===== src/rtl/uart_tx_arbiter.sv =====
// rtl/uart_tx_arbiter.sv - round-robin scheduler sharing one UART transmitter among N requesters
// Packet lock keeps the grant on one requester until it sends a byte marked last.
module uart_tx_arbiter #(
  parameter int N           = 4,
  parameter int ACK_TIMEOUT = 15
) (
  input  logic                 clk,
  input  logic                 rst,
  input  logic [N-1:0]         req_valid,
  input  logic [8*N-1:0]       req_data,
  input  logic [N-1:0]         req_last,
  output logic [N-1:0]         req_ready,
  output logic                 tx_start,
  output logic [7:0]           tx_data,
  input  logic                 tx_busy,
  output logic [$clog2(N)-1:0] grant_id,
  output logic                 locked,
  output logic                 err_timeout
);
  localparam int IDW = $clog2(N);
  localparam int CW  = $clog2(ACK_TIMEOUT + 1);

  typedef enum logic [1:0] {ARB, ISSUE, WAIT_ACK, WAIT_DONE} state_e;

  state_e         state_q, state_d;
  logic [IDW-1:0] ptr_q, ptr_d;
  logic [IDW-1:0] gid_q, gid_d;
  logic           locked_q, locked_d;
  logic           last_q, last_d;
  logic [7:0]     data_q, data_d;
  logic [CW-1:0]  cnt_q, cnt_d;
  logic           start_q, start_d;
  logic           err_q, err_d;

  logic           win_found;
  logic [IDW-1:0] win_id;
  logic [IDW-1:0] gid_next;
  logic [N-1:0]   ready;
  int             idx;

  assign gid_next = (gid_q == IDW'(N - 1)) ? '0 : gid_q + IDW'(1);

  // Scan from lowest to highest priority so the last hit is the ptr-nearest requester.
  always_comb begin
    win_found = 1'b0;
    win_id    = '0;
    idx       = 0;
    if (locked_q) begin
      win_found = req_valid[gid_q];
      win_id    = gid_q;
    end else begin
      for (int k = N - 1; k >= 0; k--) begin
        idx = (int'(ptr_q) + k) % N;
        if (req_valid[idx]) begin
          win_found = 1'b1;
          win_id    = IDW'(idx);
        end
      end
    end
  end

  always_comb begin
    state_d  = state_q;
    ptr_d    = ptr_q;
    gid_d    = gid_q;
    locked_d = locked_q;
    last_d   = last_q;
    data_d   = data_q;
    cnt_d    = cnt_q;
    start_d  = 1'b0;
    err_d    = err_q;
    ready    = '0;
    case (state_q)
      ARB: begin
        if (win_found) begin
          ready[win_id] = 1'b1;
          data_d        = req_data[int'(win_id)*8 +: 8];
          last_d        = req_last[win_id];
          gid_d         = win_id;
          start_d       = 1'b1;
          state_d       = ISSUE;
        end
      end
      ISSUE: begin
        cnt_d   = '0;
        state_d = WAIT_ACK;
      end
      WAIT_ACK: begin
        if (tx_busy) begin
          state_d = WAIT_DONE;
        end else if (cnt_q == CW'(ACK_TIMEOUT - 1)) begin
          err_d    = 1'b1;
          locked_d = 1'b0;
          ptr_d    = gid_next;
          state_d  = ARB;
        end else begin
          cnt_d = cnt_q + CW'(1);
        end
      end
      WAIT_DONE: begin
        if (!tx_busy) begin
          state_d = ARB;
          if (last_q) begin
            locked_d = 1'b0;
            ptr_d    = gid_next;
          end else begin
            locked_d = 1'b1;
          end
        end
      end
      default: state_d = ARB;
    endcase
  end

  always_ff @(posedge clk or posedge rst) begin
    if (rst) begin
      state_q  <= ARB;
      ptr_q    <= '0;
      gid_q    <= '0;
      locked_q <= 1'b0;
      last_q   <= 1'b0;
      data_q   <= 8'h00;
      cnt_q    <= '0;
      start_q  <= 1'b0;
      err_q    <= 1'b0;
    end else begin
      state_q  <= state_d;
      ptr_q    <= ptr_d;
      gid_q    <= gid_d;
      locked_q <= locked_d;
      last_q   <= last_d;
      data_q   <= data_d;
      cnt_q    <= cnt_d;
      start_q  <= start_d;
      err_q    <= err_d;
    end
  end

  // The handshake is combinational; hold it off while rst is asserted.
  assign req_ready   = rst ? '0 : ready;
  assign tx_start    = start_q;
  assign tx_data     = data_q;
  assign grant_id    = gid_q;
  assign locked      = locked_q;
  assign err_timeout = err_q;

endmodule


===== config.mk =====
export PLATFORM = asap7
export DESIGN_NAME = uart_tx_arbiter
export DESIGN_NICKNAME = d
export VERILOG_FILES = /design/src/rtl/uart_tx_arbiter.sv
export SDC_FILE = /design/constraint.sdc
export NUM_CORES = 1
export LEC_CHECK = 0
export BUFFER_PORTS_ARGS = -buffer_cell BUFx3_ASAP7_75t_R
export CAP_MARGIN = 40
export CORE_MARGIN = 1.2
export CORE_UTILIZATION = 53
export CORNER = TC
export CTS_CLUSTER_DIAMETER = 20
export CTS_CLUSTER_SIZE = 25
export DETAILED_ROUTE_END_ITERATION = 10
export HOLD_SLACK_MARGIN = 12.0
export PLACE_DENSITY = 0.92
export SLEW_MARGIN = 20
export SYNTH_ARGS = -nofsm -noshare
export SYNTH_HDL_FRONTEND = slang
export SYNTH_SLANG_ARGS = --single-unit

===== constraint.sdc =====
# times in ps, capacitances in fF
create_clock -name clk -period 351 [get_ports clk]
set_input_delay 52.65 -clock clk [delete_from_list [all_inputs] [get_ports clk]]
set_output_delay 52.65 -clock clk [all_outputs]
set_load 1 [all_outputs]

Word-level counts from Yosys, hierarchy flattened --
Index checks and enable logic that the tools add are counted.
Operators by class: shift operators 1, equal/unequal tests 12, $lt $le $gt $ge 7, reductions and logical operators 13, bitwise operators 4, muxes and demuxes 51, $add $sub $neg 5
Operators with widths (count):
- variable part select 32 x 6 -> 8 bit | 1
- two-way mux 2 bit | 14
- two-way mux 1 bit | 21
- two-way mux 4 bit | 5
- binary-select mux 1 bit (select 2 bit) | 6
- < comparator 3 x 4 -> 1 bit, second input constant | 3
- inequality test 2 bit, second input constant | 6
- < comparator 2 x 3 -> 1 bit, second input constant | 3
- AND reduction 3 bit | 3
- case mux 2 bit (4 select lines) | 1
- case mux 4 bit (2 select lines) | 1
- equality test 2 bit, second input constant | 3
- OR reduction 2 bit | 3
- AND reduction 5 bit | 1
- adder 2 x 1 -> 2 bit, second input constant | 2
- adder 2 bit, second input constant | 2
- adder 4 x 1 -> 4 bit, second input constant | 1
- equality test 4 bit, second input constant | 1
- case mux 2 bit (2 select lines) | 1
- AND reduction 4 bit | 1
- nonzero test 2 bit | 2
- bitwise AND 1 bit, first input constant | 3
- inequality test 3 bit, second input constant | 1
- demux 1 bit (select 2 bit) | 1
- 7 further kinds | 7
Word-level totals: flip-flop bits (word level) 22, word-level logic and storage cells 102, input port bits 43, output and inout port bits 17

Depth between registers and ports, before layout --
Gate-level depths: netlist of run 1.
depth in word-level cells 18, gate-level depth with buffers 8, depth with buffers taken out 6

Worst setup path before layout of run 1 --
Ideal clock, no wire load.
path type flip-flop to output port, start point register ptr_q[1], end point output req_ready[1], data required time 298.4 ps, arrival time 268.8 ps, slack 29.5 ps, buffers on the path 2, stages on the path, launching flop included 8, cell sequence DFFASRHQNx1 > INVx1 > AND3x1 > OR5x1 > BUFx3 > BUFx3 > AND3x1 > AND3x1
Between the ends: word-level cells in the longest chain between the ends 16, elaborated cells between the ends (all ways) 32, classes of those cells 3 x add/sub; 2 x order compare; 26 x mux; 1 x reduce/logical
RTL lines:
- from (decl) | RTL line 26 | logic [IDW-1:0] ptr_q, ptr_d;
- from (signal assigned) | RTL line 128 | ptr_q <= ptr_d;
- adder 2 bit | RTL line 53 | idx = (int'(ptr_q) + k) % N;
- binary-select mux 1 bit (select 2 bit) | RTL line 54 | if (req_valid[idx]) begin
- two-way mux 1 bit (not written as such) (2 in a row) | RTL line 54
- two-way mux 2 bit (4 in a row) | RTL line 54
- two-way mux 2 bit | RTL line 48 | if (locked_q) begin
- < comparator 2 x 3 -> 1 bit (not written as such) or >= comparator 2 x 1 -> 1 bit (tied branches) | RTL line 76 | ready[win_id] = 1'b1;
- logical AND 1 bit (not written as such) | RTL line 76
- two-way mux 1 bit (not written as such) | RTL line 76
- demux 1 bit (select 2 bit) | RTL line 76
- two-way mux 4 bit (*) | RTL line 75 | if (win_found) begin
- two-way mux 4 bit (*) | RTL line 73 | case (state_q)
- two-way mux 4 bit (*) | RTL line 140 | assign req_ready = rst ? '0 : ready;
- to (decl) | RTL line 12 | output logic [N-1:0] req_ready,
Mark *: on every way between the ends. The rest lies on a longest branch, timed or not. The select of a mux whose other input is x is not followed.

Final worst setup path of run 1 --
start point register ptr_q[1], end point output req_ready[2]
Same word-level chain as after synthesis.

==> impl_metrics.ini, run 1 <==
[grt]
grtUsageTotal_pct = 8.07
grt_pass1_vias = 2017
grt_max_degree = 25
grt_pass1_wl_um = 918
grt_overflow_total = 0

[sta]
setup_tns_ps = -123
rsz0062_at_grt = yes
skew_ps = 5.97
drv_slew = 0
tightest_slew_ps = 97.1
timing.slew.headroom_pct = 69.7
period_share_pct = 107
clock.fmax_ghz = 2.66
setup_viol = 11
layout_setup_ws_ps = -25.0
hold_viol_final = 0
post-route-min-period_ps = 376

[route]
wl_per_cell_um = 1.78
wl_m4_um = 80
drt-m2-wl_um = 189
drtPass1Iterations = 4
wl_m3_um = 261
routed_wirelength_um = 571
first_iter_violations = 89
drt.antenna.violating_nets = 0
vias_per_cell = 6.77
highest-signal-layer = M5
drc = 0
vias = 2174

[logic_synthesis]
yosys_register_bits = 22
ys_seq_area_share_pct = 33.3
synth_compound_area_share_pct = 29.5
synth_common_cells = AND3x1 (27), INVx1 (24), DFFASRHQNx1 (22)
synthCells = 185
async_flop_share_pct = 100
synth.yosys.warnings = 1
synth_top_area_share_pct = 33.3
synth_fa_ha_area_share_pct = 0
yosysMostFrequentCell = AND3x1
syn_area_per_cell_um2 = 0.136
synth_xor_area_share_pct = 0.640
synth_top_cell_by_area = DFFASRHQNx1
synth_comb_area_leader = compound AO/OA/AOI/OAI gates
synth_area_um2 = 25.1
synth_ff_type = DFFASRHQNx1
synthDistinctLibCells = 28
synth_simple_gate_area_share_pct = 26.3
synthTopCellsByArea = DFFASRHQNx1 (33%), AO221x1 (9.9%), AND3x1 (9.4%)

[cts]
cts-htree-levels = 1
cts_tree = built
cts_root_buf = BUFx2
path_clk_slew_ps = 42
numCtsBuffers = 3
postCtsHoldBufs = 0
cts_sinks = 22
clk_latency_ps = 50
cts_max_path_buffers = 2

[floorplanning]
row_count = 24
start_util_pct = 56.9
ioPinCount = 60
core_um2 = 44.1
die_w_um = 9.28
die_h_um = 9.28
dieArea_um2 = 86.1

[critical_path]
crit_chain = BUFx3 > OA211x2 > OR5x1 > NAND3x2 > AND3x1 > BUFx3
path_delay_family = simple AND/OR/NAND/NOR gates
reg2regPathDepth = 9
cpPeakStageDelay_ps = 77
crit_path_frequent_cell = BUFx3
cp_num_buf_inv = 2
worstPathArrival_ps = 323
cp.required_ps = 298
crit_slowest_cell = DFFASRHQNx1
cp.depth = 6
path_max_fanout = 4
cp-start-kind = flop
cp-end-kind = primary output
crit_type = reg2out

[cells_and_area]
final_util_pct = 75.2
nFillCells = 224
final_layout_size_suffix_gt1_share_pct = 40.7
num_antenna_cells = 0
syn_to_final_growth_pct = 32.3
final_nets = 317
design_area_um2 = 33.2

[pwr]
powerDensity_nw_per_um2 = 18600
p_leak_nw = 23.7
power_uw = 616
ir_drop_uv = 5820

[run_status]
violations = setup timing
outcome = finished, violations left

[placement]
hpwl_um = 448
gp_congestion = 0.528
place_area_um2 = 31.8
numPortBuffers = 59

[worst_hold_path]
min_path_cells = 2
min_path_type = in2reg

[run]
drv_cap = 0
==> cell type report <==
cell class	count	area (um^2)	area share (%)
Clock buffer	3	0.219	0.659
Clock inverter	1	0.0729	0.220
Inverter	25	1.11	3.34
Multi-Input combinational cell	123	14.2	42.7
Sequential cell	22	8.34	25.1
Tap cell	48	1.40	4.22
Tie cell	22	0.962	2.90
Timing Repair Buffer	77	6.91	20.8
==> state kept, by name, indices dropped and copies added, names as in the netlist <==
name and cells:
state_q 2, locked 1, tx_data 8, tx_start 1, cnt_q 4, err_timeout 1
grant_id 2, ptr_q 2, last_q 1
==> layer usage <==
metal / track usage (%) / up-vias
M1: - / 825
M2: 17.2 / 1125
M3: 15.5 / 183
M4: 3.14 / 41
M5: 3.65 / 0
M6: 0 / 0
M7: 0 / -
==> cell usage in the layout (no fill, tap or decap), drive strengths merged <==
cell type	synthesis	layout
AND4	4	4
AND3	27	27
OA211	2	2
OR3	4	4
AO221	17	17
OA221	1	1
NAND3	1	1
AO21	8	8
NOR2	14	14
DFFASRHQN	22	22
OA21	6	6
BUF	14	80
NAND2	7	7
AO222	1	1
AO32	1	1
AND2	5	5
INV	25	26
AOI211	1	1
OR4	4	4
OR5	2	2
XNOR2	1	1
AO31	9	9
OAI21	5	5
TIEHI	1	22
OR2	3	3
==> what timing repair did <==
item | in CTS | in global routing
resized for setup | 0 | 7
pin swaps | 4 | 5
endpoints found under the setup margin | 4 | 12
gates cloned | 0 | 1
setup buffers | 7 | 3
==> worst reg2reg max path: stages (launching register included) <==
cell	delay [ps]
DFFASRHQNx1	77
BUFx3	29
OA211x2	31
OR5x1	64
NAND3x2	24
BUFx3	24
BUFx6f	18
BUFx6f	19
AO221x1	32
AO31x2	22
==> logic make-up (layout without fill, tap and decap cells) <==
| group | Yosys count | in the layout |
|---|---|---|
| compound gates | 51 | 51 |
| flops | 22 | 22 |
| buf+inv | 39 | 106 |
| simple gates | 71 | 71 |
| other cells | 1 | 22 |
| xor+xnor | 1 | 1 |
==> power by group <==
group | internal [mW] | total [mW] | switching [mW] | leakage, nW
Combinational | 0.224 | 0.430 | 0.205 | 19.6
Sequential | 0.118 | 0.152 | 0.0342 | 3.80
Clock | 0.0101 | 0.0343 | 0.0242 | 0.281
Total | 0.352 | 0.616 | 0.264 | 23.7
==> metrics by stage <==
stage / hold slack, ps / worst slack (ps) / cells
6_report: 18.9 / -25.0 / 321
5_1_grt: 16.2 / -37.9 / 321
4_1_cts: 17.7 / -26.7 / 318
3_5_place_dp: 56.4 / 15.7 / 307
3_3_place_gp: 56.0 / 20.3 / 307
2_1_floorplan: 53.7 / 29.5 / 206
==> final timing paths <==
path / from / to / slack, ps
min in group asynchronous: rst / cnt_q[3]$_DFFE_PP0P_ / 26
max in group asynchronous: rst / tx_data[1]$_DFFE_PP0P_ / 302
worst max register to register: ptr_q[1]$_DFFE_PP0P_ / tx_data[7]$_DFFE_PP0P_ / -6
worst max-delay path: ptr_q[1]$_DFFE_PP0P_ / req_ready[2] / -25
worst min register to register: err_timeout$_DFFE_PP0P_ / err_timeout$_DFFE_PP0P_ / 55
worst min-delay path: tx_busy / state_q[0]$_DFFE_PP0P_ / 19
Power figures use the tool's default switching activity.
==> run 2: changes to the inputs <==
--- a/config.mk
+++ b/config.mk
@@ -5,16 +5,17 @@
 export SDC_FILE = /design/constraint.sdc
 export NUM_CORES = 1
 export LEC_CHECK = 0
+export ABC_AREA = 1
 export BUFFER_PORTS_ARGS = -buffer_cell BUFx3_ASAP7_75t_R
 export CAP_MARGIN = 40
 export CORE_MARGIN = 1.2
-export CORE_UTILIZATION = 53
+export CORE_UTILIZATION = 54
 export CORNER = TC
 export CTS_CLUSTER_DIAMETER = 20
 export CTS_CLUSTER_SIZE = 25
 export DETAILED_ROUTE_END_ITERATION = 10
 export HOLD_SLACK_MARGIN = 12.0
-export PLACE_DENSITY = 0.92
+export PLACE_DENSITY = 0.89
 export SLEW_MARGIN = 20
 export SYNTH_ARGS = -nofsm -noshare
 export SYNTH_HDL_FRONTEND = slang
==> run 2 against run 1 <==
Effect of this change: the flow still finishes with violations (setup timing); final cell count up 24%; via count up 12%; highest routed layer unchanged; global-route usage up 0.61 points; clock skew up 0.099 ps; register-to-register slack worse by 14 ps; first-iteration DRC count down 62%.
==> impl_metrics.ini, run 2 <==
[run_status]
outcome = finished, violations left
violations = setup timing

[critical_path]
crit_type = reg2out
cp.required_ps = 298
cp-startpoint = ptr_q[0]$_DFFE_PP0P_
r2r-start = ptr_q[0]$_DFFE_PP0P_
cp-start-kind = flop
worstPathArrival_ps = 358
path_max_fanout = 5
cp-end-kind = primary output

[logic_synthesis]
yosys_register_bits = 22
synth_common_cells = INVx1 (45), OAI21x1 (45), AND2x2 (26)
synth.yosys.warnings = 1
synth_ff_type = DFFASRHQNx1
synth_top_cell_by_area = DFFASRHQNx1
ys_seq_area_share_pct = 29.8
synthCells = 237
syn_area_per_cell_um2 = 0.118
synth_top_area_share_pct = 29.8
async_flop_share_pct = 100
synth_area_um2 = 28.0
synthDistinctLibCells = 30
synthTopCellsByArea = DFFASRHQNx1 (30%), OAI21x1 (19%), AND2x2 (8.1%)

[grt]
grt_pass1_wl_mm = 1.01
grtUsageTotal_pct = 8.68
grt_overflow_total = 0
grt_max_degree = 17
grt_pass1_vias = 2323

[cts]
cts-htree-levels = 1
cts_root_buf = BUFx2
cts_max_path_buffers = 2
clk_latency_ps = 53
path_clk_slew_ps = 44
cts_sinks = 22
numCtsBuffers = 3
cts_tree = built

[sta]
tightest_slew_ps = 99.0
post-route-min-period_ps = 410
setup_viol = 11
skew_ps = 6.07
drv_slew = 0
period_share_pct = 117
timing.slew.headroom_pct = 69.1
rsz0062_at_grt = yes
clock.fmax_ghz = 2.44
hold_viol_final = 0
layout_setup_ws_ps = -59.4
setup_tns_ps = -342

[worst_hold_path]
min_path_type = in2reg
hp-start = req_data[16]

[floorplanning]
die_w_um = 9.60
core_um2 = 50.0
ioPinCount = 60
die_h_um = 9.60
dieArea_um2 = 92.1
row_count = 26
start_util_pct = 55.9

[pwr]
ir_drop_uv = 7390
power_uw = 936
powerDensity_nw_per_um2 = 23800
p_leak_nw = 30.8

[cells_and_area]
final_cell_mix = BUFx3 (84), INVx1 (45), OAI21x1 (45)
syn_to_final_growth_pct = 40.6
final_layout_size_suffix_gt1_share_pct = 39.9
layout_commonest_cell = BUFx3
multi_input_area_um2 = 16.9
final_nets = 390
nFillCells = 232
seqCellArea_um2 = 8.34
design_area_um2 = 39.3
largest_reg_flops = 8
num_antenna_cells = 0

[placement]
hpwl_um = 467
gp_congestion = 0.567
dp_slack_ps = -3.10
numPortBuffers = 59
place_area_um2 = 35.4

[route]
drc = 0
vias_per_cell = 6.09
vias = 2425
routed_wirelength_um = 692
first_iter_violations = 34
wl_per_cell_um = 1.74
drt.antenna.violating_nets = 0
drtPass1Iterations = 4

[run]
drv_cap = 0
run 2: report_power, final:
group          total [mW]  leakage [nW]  switching (mW)  internal [mW]
Clock              0.0362         0.281          0.0260         0.0101
Combinational       0.755          26.8           0.387          0.368
Sequential          0.145          3.68          0.0290          0.116
run 2: area by class of cell:
class	count	area share [%]
tie cells	22	2.45
multi-input cells	155	43.0
inverters	49	5.71
well taps	52	3.86
clock inverters	1	0.185
flip-flops and latches	22	21.2
repair buffers	94	23.0
clock buffers	3	0.556
run 2: worst paths after layout:
path / to / slack, ps / cells past startpoint
max: req_ready[1] / -59 / 12
min: tx_data[0]$_DFFE_PP0P_ / 14 / 3
max reg2reg: tx_data[6]$_DFFE_PP0P_ / -20 / 14
min reg2reg: err_timeout$_DFFE_PP0P_ / 67 / 2
max in group asynchronous: cnt_q[3]$_DFFE_PP0P_ / 241 / 4
min in group asynchronous: tx_data[2]$_DFFE_PP0P_ / 27 / 3
run 2: logic make-up (layout without fill, tap and decap cells):
kind of cell / count (synthesis) / in the layout / synth area share, %
other: 1 / 22 / 0.156
and+or+nand+nor: 81 / 81 / 26.5
buffers and inverters: 59 / 147 / 13.1
DFF: 22 / 22 / 29.8
xor gates and xnor gates: 3 / 3 / 1.82
AOI/OAI and AO/OA: 71 / 71 / 28.5
run 2: timing repair:
action	CTS	global route
setup buffers	15	4
cloned	1	2
endpoints found under the setup margin	8	13
hold endpoints to repair	0	1
hold buffers	0	1
resized for setup	7	30
pin swaps	13	17
run 2: critical path: stages, from the launching register on:
cell and delay [ps]:
DFFASRHQNx1 75, BUFx6f 29, BUFx6f 20, NAND2x2 12, AOI21x1 13, NOR2x1 18, BUFx3 21, AOI21x1 10
OAI21x1 20, NAND2x2 18, INVx3 13, AND4x1 33, BUFx3 20
run 2: per-stage QoR:
step	std cells	util (%)	hold slack (ps)
finish	398	78.6	14.3
global route	398	78.6	11.0
CTS	393	74.8	13.0
detailed placement	373	70.7	69.1
global placement	373	70.7	68.3
floorplan	258	-	59.8
run 2: per-layer routing:
layer / GRT usage (%) / share of wire, % / wire length, um / up-vias
M4: 3.58 / 12 / 83 / 38
M6: 0 / 0 / 0 / 0
M1: - / - / - / 940
M7: 0 / 0 / 0 / -
M2: 16.4 / 30 / 209 / 1260
M3: 18.8 / 52 / 359 / 187
M5: 3.35 / 5.6 / 39 / 0
